==> config.mk <==
export PLATFORM = ihp-sg13g2
export DESIGN_NAME = shift_sequencer
export DESIGN_NICKNAME = d
export VERILOG_FILES = /design/src/rtl/shift_sequencer.sv
export SDC_FILE = /design/constraint.sdc
export NUM_CORES = 1
export LEC_CHECK = 0
export CORE_MARGIN = 20
export CORE_UTILIZATION = 40
export CTS_CLUSTER_SIZE = 6
export DETAILED_ROUTE_END_ITERATION = 10
export DONT_BUFFER_PORTS = 1
export PLACE_DENSITY = 0.67
export SLEW_MARGIN = 20
export SYNTH_ARGS = -nofsm -noshare
export SYNTH_HDL_FRONTEND = slang
export SYNTH_SLANG_ARGS = --single-unit
==> constraint.sdc <==
create_clock -name CLK -period 1 [get_ports CLK]
set_input_delay 0 -clock CLK [delete_from_list [all_inputs] [get_ports CLK]]
set_output_delay 0 -clock CLK [all_outputs]
set_load 0.03 [all_outputs]
==> src/rtl/shift_sequencer.sv <==
// Multi-cycle barrel-free shifter: one bit position per clock, with a
// Busy/Done handshake toward the control unit that captures Result on Done.
module shift_sequencer #(
    parameter int WIDTH = 8,
    parameter int AMT_W = 3
) (
    input  logic             CLK,
    input  logic             Reset_n,
    input  logic             Start,
    input  logic [WIDTH-1:0] Operand,
    input  logic [AMT_W-1:0] Amount,
    input  logic             Dir,
    input  logic             Arith,
    output logic             Busy,
    output logic             Done,
    output logic [WIDTH-1:0] Result,
    output logic             CarryOut,
    output logic [1:0]       Dbg_state
);

    // Handshake: Start is a request that is accepted on any rising edge where
    // the unit is not in SHIFT (IDLE or DONE); it is silently dropped otherwise.
    // Done is a one-cycle strobe; Result/CarryOut stay stable from Done until
    // the next accepted Start, so the consumer may sample them on Done.
    typedef enum logic [1:0] {
        IDLE  = 2'd0,
        SHIFT = 2'd1,
        DONE  = 2'd2
    } state_t;

    state_t           state, state_nxt;
    logic [WIDTH-1:0] result_nxt;
    logic             carry_nxt;
    logic [AMT_W-1:0] count, count_nxt;
    logic             dir_q, dir_nxt;
    logic             arith_q, arith_nxt;

    always_ff @(posedge CLK or negedge Reset_n) begin
        if (!Reset_n) begin
            state    <= IDLE;
            Result   <= '0;
            CarryOut <= 1'b0;
            count    <= '0;
            dir_q    <= 1'b0;
            arith_q  <= 1'b0;
        end else begin
            state    <= state_nxt;
            Result   <= result_nxt;
            CarryOut <= carry_nxt;
            count    <= count_nxt;
            dir_q    <= dir_nxt;
            arith_q  <= arith_nxt;
        end
    end

    always_comb begin
        state_nxt  = state;
        result_nxt = Result;
        carry_nxt  = CarryOut;
        count_nxt  = count;
        dir_nxt    = dir_q;
        arith_nxt  = arith_q;
        case (state)
            IDLE, DONE: begin
                if (Start) begin
                    result_nxt = Operand;
                    carry_nxt  = 1'b0;
                    count_nxt  = Amount;
                    dir_nxt    = Dir;
                    arith_nxt  = Arith;
                    state_nxt  = (Amount == '0) ? DONE : SHIFT;
                end else if (state == DONE) begin
                    state_nxt = IDLE;
                end
            end
            SHIFT: begin
                if (!dir_q) begin
                    carry_nxt  = Result[WIDTH-1];
                    result_nxt = {Result[WIDTH-2:0], 1'b0};
                end else begin
                    // Sign fill only applies to right shifts.
                    carry_nxt  = Result[0];
                    result_nxt = {arith_q & Result[WIDTH-1], Result[WIDTH-1:1]};
                end
                count_nxt = count - 1'b1;
                if (count == AMT_W'(1)) begin
                    state_nxt = DONE;
                end
            end
            default: state_nxt = IDLE;
        endcase
    end

    assign Busy      = (state == SHIFT);
    assign Done      = (state == DONE);
    assign Dbg_state = state;

endmodule

==> results of run 1 <==
==> state kept, by name, summed over array words and instances (netlist names) <==
name / flops
Dbg_state: 2
arith_q: 1
CarryOut: 1
dir_q: 1
count: 3
Result: 8
==> cell usage after synthesis (all sizes together), types with 2 or more instances <==
cell type,number
buf,4
mux2,23
o21ai,4
nor4,2
inv,5
a21o,2
nor3,2
and2,2
dfrbpq,16
nor2b,3
nand2b,3
nor2,3
a21oi,2
==> cells in the final DEF, fill, tap and decap left out, types with 3 or more instances in the layout <==
master         instances
buf_1                  7
buf_2                  6
dfrbpq_1              16
dlygate4sd3_1          4
inv_1                  5
mux2_1                14
mux2_2                 9
nor2_1                 3
o21ai_1                4
==> through the flow <==
| step | total power, mW | std cells | worst slack (ps) |
|---|---|---|---|
| after global placement | 2.691 | 83 | 138.7 |
| after detailed placement | 2.737 | 83 | 97.11 |
| after global routing | 3.113 | 94 | 43.79 |
| final | 2.952 | 94 | 93.77 |
| after floorplan | 2.561 | 79 | 103.5 |
| after CTS | 2.981 | 92 | 88.13 |
==> layout make-up <==
type / instances / area, um2
Inverter: 5 / 27.22
Multi-Input combinational cell: 54 / 751.2
Fill cell: 218 / 2090
Clock buffer: 5 / 45.36
Sequential cell: 16 / 783.8
Timing Repair Buffer: 14 / 163.3
==> final timing paths <==
path	start	to	slack, ps	cells past startpoint
worst max-delay path	Dbg_state[0]	Result[6]	90	4
worst min-delay path	Amount[1]	Dbg_state[0]	20	3
worst max register to register	Dbg_state[0]	Result[6]	90	4
worst min register to register	arith_q	arith_q	340	1
max in group asynchronous	Reset_n	arith_q	430	2
min in group asynchronous	Reset_n	Result[5]	550	2
==> per-layer routing <==
| layer | global-route usage (%) | up-vias | routed length [um] |
|---|---|---|---|
| Metal1 | - | 320 | - |
| Metal2 | 10.46 | 285 | 1569 |
| Metal3 | 6.631 | 25 | 1413 |
| Metal4 | 0 | 0 | 74 |
| Metal5 | 0 | - | 0 |
==> worst max-delay path: cells and delay by family (launching register included) <==
kind,cells,cell delay (ps)
simple gates,1,150
buf+inv,1,130
flops,1,220
mux,2,300
==> kinds of logic after synthesis <==
group / after synthesis / share of synthesized area (%)
xor+xnor: 1 / 0.8734
simple gates: 20 / 11.90
buf+inv: 9 / 7.642
compound gates: 10 / 6.330
mux: 23 / 26.09
flops: 16 / 47.16
==> where the power goes <==
part / internal (mW) / switching (mW)
clock: 0.0985 / 0.129
sequential: 1.30 / 0.343
combinational: 0.645 / 0.439
==> impl_metrics.csv, run 1 <==
group,metric,value,unit
status,outcome,"complete, no violations",
placed_design,place_congestion,0.5199,
synthesis,netlist_instances,79,
sta,finalHoldViolations,0,
floorplan,fp.coreArea,3861,um2
critical_path,crit_path_end_kind,"register",
sta,hold_ws,18.04,ps
clocking,cts_hold_buf,4,
sta,setup_violations,0,
detailed_routing,vias,630,
layout,drive_above_1_share,20.21,%
sta,slew-limit-headroom,88.06,%
detailed_routing,drtPass1Iterations,4,
placed_design,hpwl,2468,um
layout,n_antenna_cell,0,
detailed_routing,vias_per_cell,6.702,
grt,grt_pass1_vias,647,
clocking,cts_setup_buffers,0,
floorplan,boundaryPins,29,
sta,fmax,1.103,GHz
sta,fin_crit_sh,90.62,%
detailed_routing,route.detailed.drc,0,
power,ir_drop,9.791,mV
clocking,cts.sinks,16,
clocking,ctsResizeCount,0,
layout,final_nets,112,
floorplan,initial_core_util,43.05,%
synthesis,synth_area_leaders,"dfrbpq_1 47%, mux2_1 15%, mux2_2 11%, buf_8 2.8%, buf_16 2.7%",
critical_path,start_kind,"register",
clocking,cts_tree,"built",
synthesis,seq_area_frac_synth,47.16,%
synthesis,yosysUniqueCellTypes,26,
synthesis,syn_area,1662,um2
grt,grt_util_all_layers,4.147,%
critical_path,crit_type,"reg -> reg",
grt,grt_max_degree,17,
clocking,clkLatencyLatePin,180,ps
detailed_routing,drt_iter0_drc,31,
floorplan,std_cell_rows,16,
clocking,h-tree-depth,2,
synthesis,yosys_register_bits,16,
clocking,cts_buffer_depth,2,
critical_path,path_cells,"nor2b_2 -> buf_8 -> mux2_2 -> mux2_1",
clocking,clk_pin_slew,50,ps
clocking,cts_root_buffer,"buf_2",
critical_path,cp_max_fo,6,
clocking,numCtsBuffers,5,
detailed_routing,wirelength,3057,um
synthesis,yosys_warnings,1,
synthesis,synth.top_cell.area_share,47.16,%
critical_path,arrival,970,ps
critical_path,slowest_delay,220,ps
synthesis,synthFlopType,"dfrbpq_1",
layout,utilization,45.86,%
detailed_routing,wl_per_cell,32.52,um
layout,stdcell_area,1771,um2
sta,worstMarginPinSlew,299.4,ps
critical_path,cpMaxStageDelayCell,"dfrbpq_1",
hold_path,min_path_type,"in -> reg",
synthesis,synth_top_area_cell,"dfrbpq_1",
power,p_leak,142.4,nW
placed_design,place_area,1646,um2
sta,timing.final.max_slew_violations,0,
job,cap_violations,0,
sta,period_needed,906.2,ps
floorplan,die_w,104.5,um
floorplan,n_tap_cell,0,
placed_design,io_buffers,0,
grt,grt_overflow,0,
power,power_density,1667,nW/um2
sta,clock_skew,3.637,ps
sta,drv_fanout,0,
sta,setup_tns,0,ps
sta,rsz0062_at_grt,"no",
critical_path,critPathRequiredTime,1070,ps
floorplan,die_area,10910,um2
grt,grt_pass1_wl,4579,um
floorplan,fp.dieH,104.5,um
synthesis,syn-mean-instance-area,21.04,um2
layout,syn_to_final_growth,6.550,%
synthesis,syn_nets,95,
detailed_routing,antenna_left,0,
grt,antenna_found_initial,0,
No activity file was read; power rests on OpenSTA's default activity.
==> inputs of run 2 (changes only) <==
--- a/config.mk
+++ b/config.mk
@@ -5,12 +5,14 @@
 export SDC_FILE = /design/constraint.sdc
 export NUM_CORES = 1
 export LEC_CHECK = 0
+export CELL_PAD_IN_SITES_DETAIL_PLACEMENT = 1
+export CELL_PAD_IN_SITES_GLOBAL_PLACEMENT = 1
 export CORE_MARGIN = 20
 export CORE_UTILIZATION = 40
 export CTS_CLUSTER_SIZE = 6
 export DETAILED_ROUTE_END_ITERATION = 10
 export DONT_BUFFER_PORTS = 1
-export PLACE_DENSITY = 0.67
+export PLACE_DENSITY = 0.78
 export SLEW_MARGIN = 20
 export SYNTH_ARGS = -nofsm -noshare
 export SYNTH_HDL_FRONTEND = slang
==> impl_metrics.csv, run 2 (synthesis results as in run 1) <==
group,metric,value,unit
status,outcome,"complete, no violations",
sta,drv_fanout,0,
floorplan,boundaryPins,29,
detailed_routing,drtPass1Iterations,4,
layout,regMostFlops,"Result",
critical_path,arrival,1020,ps
grt,grt_pass1_vias,676,
hold_path,hold_end,"count[2]",
critical_path,path_cells,"dlygate4sd3_1 -> nor3_1 -> dlygate4sd3_1 -> and2_1 -> a21o_1",
floorplan,initial_core_util,43.05,%
critical_path,cp_max_fo,2,
floorplan,die_w,104.5,um
critical_path,rrSetupSlack,80,ps
floorplan,std_cell_rows,16,
power,p_leak,129.5,nW
critical_path,reg2reg_from,"Dbg_state[0]",
job,cap_violations,0,
grt,grt_use_metal4,0,%
clocking,cts.sinks,16,
detailed_routing,vias_per_cell,6.320,
layout,final_cell_mix,"16 x dfrbpq_1, 14 x mux2_1, 9 x mux2_2",
detailed_routing,vias,613,
sta,timing.final.max_slew_violations,0,
sta,worstMarginPinSlew,280.9,ps
layout,n_antenna_cell,0,
sta,clock_skew,6.604,ps
grt,grt_use_metal3,7.167,%
detailed_routing,drt_iter0_drc,44,
hold_path,hold-path-cell-count,2,
floorplan,n_tap_cell,0,
layout,final_common_cell,"dfrbpq_1",
clocking,cts_buffer_depth,2,
layout,final_nets,115,
sta,finalHoldViolations,0,
hold_path,min_from,"Start",
clocking,cts_root_buffer,"buf_2",
detailed_routing,antenna_left,0,
clocking,clkLatencyLatePin,190,ps
placed_design,pre_cts_ws,93.36,ps
grt,use_metal2,10.96,%
placed_design,io_buffers,0,
grt,grt_pass1_wl,4816,um
clocking,numCtsBuffers,5,
grt,antenna_found_initial,0,
power,ir_drop,5.154,mV
critical_path,ff2ff_path_depth,4,
power,power_density,1644,nW/um2
critical_path,crit_path_end_kind,"register",
floorplan,die_area,10910,um2
grt,grt_max_degree,17,
critical_path,r2r-end,"Result[7]",
clocking,cts_setup_buffers,0,
critical_path,worst-path-buf-inv,2,
detailed_routing,wirelength,3299,um
detailed_routing,route.detailed.drc,0,
critical_path,critPathRequiredTime,1080,ps
grt,grt_util_all_layers,4.408,%
grt,grt-busiest-layer,"Metal2",
critical_path,crit_type,"in -> reg",
sta,fin_crit_sh,94.36,%
sta,slew-limit-headroom,88.80,%
critical_path,slowest_delay,400,ps
critical_path,start_kind,"primary input",
placed_design,hpwl,2416,um
floorplan,fp.dieH,104.5,um
layout,drive_above_1_share,20.62,%
placed_design,place_congestion,0.5115,
sta,setup_violations,0,
critical_path,cp_top_family,"buffers and inverters",
clocking,clk_pin_slew,50,ps
grt,grt_overflow,0,
floorplan,fp.coreArea,3861,um2
sta,period_needed,943.6,ps
detailed_routing,wl_per_cell,34.01,um
clocking,cts_tree,"built",
layout,syn_to_final_growth,11.03,%
clocking,h-tree-depth,2,
critical_path,crit_path_frequent_cell,"dlygate4sd3_1",
layout,largest_reg_flops,8,
sta,rsz0062_at_grt,"no",
sta,setup_slack,56.42,ps
critical_path,cpMaxStageDelayCell,"dlygate4sd3_1",
sta,setup_tns,0,ps
hold_path,min_path_type,"in -> reg",
sta,fmax,1.060,GHz
critical_path,startpoint,"Amount[1]",
[run 2: changes by cell type in the layout (fill, tap and decap cells not counted), sizes merged]
cell,change
dlygate4sd3,+3
[run 2: worst max path at each step]
stage,to,slack [ps],depth (start not counted)
after global placement,Result[0],130,4
final,Dbg_state[1],60,5
after global routing,Dbg_state[1],20,3
after floorplan,Result[5],100,4
after detailed placement,Result[0],90,4
after CTS,Result[7],80,4
[run 2: report_power, final]
part	switching [mW]	internal [mW]
combinational	0.442	0.706
clock	0.150	0.0990
sequential	0.342	1.29
total	0.934	2.10
[run 2: layer usage]
metal | routed length, um | up-vias
Metal5 | 0 | -
Metal4 | 7 | 0
Metal3 | 1448 | 4
Metal2 | 1842 | 281
Metal1 | - | 328
[run 2: cell type report]
type / instances / area [um2]
flip-flops and latches: 16 / 783.8
inverters: 5 / 27.22
repair buffers: 17 / 237.7
fillers: 252 / 2016
clock buffers: 5 / 45.36
multi-input cells: 54 / 751.2
[run 2: per-stage QoR]
stage          power [mW]  hold WS (ps)  util (%)  cell area, um2  cells
6_report            3.034         22.92     47.79            1845     97
3_3_place_gp        2.745         108.0     43.28            1671     83
3_5_place_dp        2.796         106.5     43.28            1671     83
4_1_cts             3.063       0.01928     46.15            1782     92
2_1_floorplan       2.561         97.01         -            1662     79
5_1_grt             3.217         5.066     47.79            1845     97
[run 2: what timing repair did]
action,in CTS,in global routing
endpoints found under the hold margin,19,2
setup endpoints to repair,0,0
gates resized for setup,0,0
hold buffers,4,3
==> inputs of run 3 (changes only) <==
--- a/config.mk
+++ b/config.mk
@@ -12,7 +12,7 @@
 export CTS_CLUSTER_SIZE = 6
 export DETAILED_ROUTE_END_ITERATION = 10
 export DONT_BUFFER_PORTS = 1
-export PLACE_DENSITY = 0.78
+export PLACE_DENSITY_LB_ADDON = 0.1
 export SLEW_MARGIN = 20
 export SYNTH_ARGS = -nofsm -noshare
 export SYNTH_HDL_FRONTEND = slang
==> impl_metrics.csv, run 3 (synthesis results as in run 1) <==
group,metric,value,unit
layout,multi_input_area,751.2,um2
detailed_routing,wirelength,3362,um
floorplan,n_tap_cell,0,
grt,use_metal2,10.82,%
layout,final_cells,101,
power,power_density,1617,nW/um2
hold_path,min_from,"Operand[0]",
critical_path,arrival,1110,ps
sta,slew-limit-headroom,88.51,%
clocking,ctsResizeCount,0,
floorplan,fp.coreArea,3861,um2
layout,seq_area,783.8,um2
critical_path,crit_type,"in -> reg",
detailed_routing,route.detailed.drc,0,
floorplan,initial_core_util,43.05,%
power,p_leak,130.5,nW
detailed_routing,wl_per_cell,33.29,um
sta,clock_skew,7.710,ps
clocking,cts.sinks,16,
critical_path,start_kind,"primary input",
grt,grt_pass1_vias,699,
grt,grt_pass1_wl,5004,um
grt,antenna_found_initial,0,
floorplan,die_area,10910,um2
grt,grt-busiest-layer,"Metal2",
layout,largest_reg_flops,8,
floorplan,fp.dieH,104.5,um
sta,finalHoldViolations,0,
clocking,cts_setup_buffers,0,
layout,final_nets,119,
hold_path,min_path_type,"in -> reg",
clocking,cts_hold_buf,4,
sta,period_needed,1033,ps
clocking,clk_pin_slew,60,ps
floorplan,std_cell_rows,16,
sta,timing.final.max_slew_violations,0,
placed_design,io_buffers,0,
layout,syn_to_final_growth,11.03,%
layout,drive_above_1_share,19.80,%
sta,fin_crit_sh,103.3,%
status,outcome,"complete, but fails checks",
detailed_routing,vias_per_cell,5.990,
detailed_routing,vias,605,
detailed_routing,drtPass1Iterations,2,
layout,final_common_cell,"dfrbpq_1",
layout,regMostFlops,"Result",
clocking,numCtsBuffers,5,
status,violations,"setup timing",
clocking,cts_buffer_depth,2,
clocking,cts_tree,"built",
detailed_routing,antenna_left,0,
placed_design,dp_cells,86,
layout,fillers,246,
grt,grt_use_metal4,0,%
power,power,2.983,mW
job,cap_violations,0,
grt,grt_use_metal3,7.636,%
grt,grt_util_all_layers,4.514,%
critical_path,reg2reg_from,"Dbg_state[0]",
layout,final_cell_mix,"16 x dfrbpq_1, 14 x mux2_1, 9 x mux2_2, 9 x buf_1",
sta,setup_violations,1,
critical_path,startpoint,"Amount[2]",
critical_path,critPathRequiredTime,1080,ps
grt,grt_overflow,0,
floorplan,die_w,104.5,um
layout,n_antenna_cell,0,
floorplan,boundaryPins,29,
sta,setup_slack,-32.82,ps
clocking,cts_root_buffer,"buf_2",
placed_design,place_congestion,0.4984,
sta,fmax,0.9682,GHz
clocking,h-tree-depth,2,
sta,worstMarginPinSlew,288.0,ps
grt,grt_max_degree,17,
critical_path,cp_max_fo,2,
sta,drv_fanout,0,
clocking,clkLatencyLatePin,190,ps
power,ir_drop,7.404,mV
critical_path,crit_path_end_kind,"register",
placed_design,hpwl,2518,um
detailed_routing,drt_iter0_drc,13,
## run 3: cell types whose count changed in the layout (fill, tap and decap cells not counted)
cell | previous run | this run
buf_8 | 3 | 0
dlygate4sd3_1 | 7 | 8
buf_2 | 6 | 8
buf_1 | 6 | 9
buf_4 | 0 | 1
## run 3: layout make-up
cell class	instances	share of cell area, %
Clock buffer	5	2.458
Timing Repair Buffer	21	12.88
Sequential cell	16	42.48
Multi-Input combinational cell	54	40.71
Inverter	5	1.475
## run 3: final timing paths
check / endpoint / slack (ps) / cells past startpoint
setup / recovery: Dbg_state[1] / -30 / 5
hold / removal: Result[0] / 30 / 2
setup reg to reg: Result[2] / 120 / 4
hold reg to reg: arith_q / 350 / 1
max in group asynchronous: Result[5] / 130 / 3
min in group asynchronous: count[1] / 300 / 1
## run 3: critical path: stages
cell	delay, ps
dlygate4sd3_1	370
nor3_1	170
dlygate4sd3_1	420
and2_1	90
a21o_1	60
## run 3: routing by layer
layer	wire, um	vias up
Metal1	-	337
Metal2	1827	268
Metal3	1535	0
Metal4	0	0
Metal5	0	-
## run 3: report_power, final
group | internal (mW) | switching [mW]
Sequential | 1.29 | 0.345
Combinational | 0.649 | 0.452
Clock | 0.0988 | 0.143
## run 3: stage by stage
step / worst slack [ps] / area (um2) / utilization (%) / hold slack, ps / TNS [ps]
after floorplan: 103.5 / 1662 / - / 97.01 / 0
after global placement: 166.4 / 1655 / 42.86 / 106.0 / 0
after detailed placement: 136.8 / 1655 / 42.86 / 105.7 / 0
after CTS: 112.8 / 1765 / 45.72 / 1.761 / 0
after global routing: -54.23 / 1845 / 47.79 / 17.11 / -54.23
final: -32.82 / 1845 / 47.79 / 33.95 / -32.82
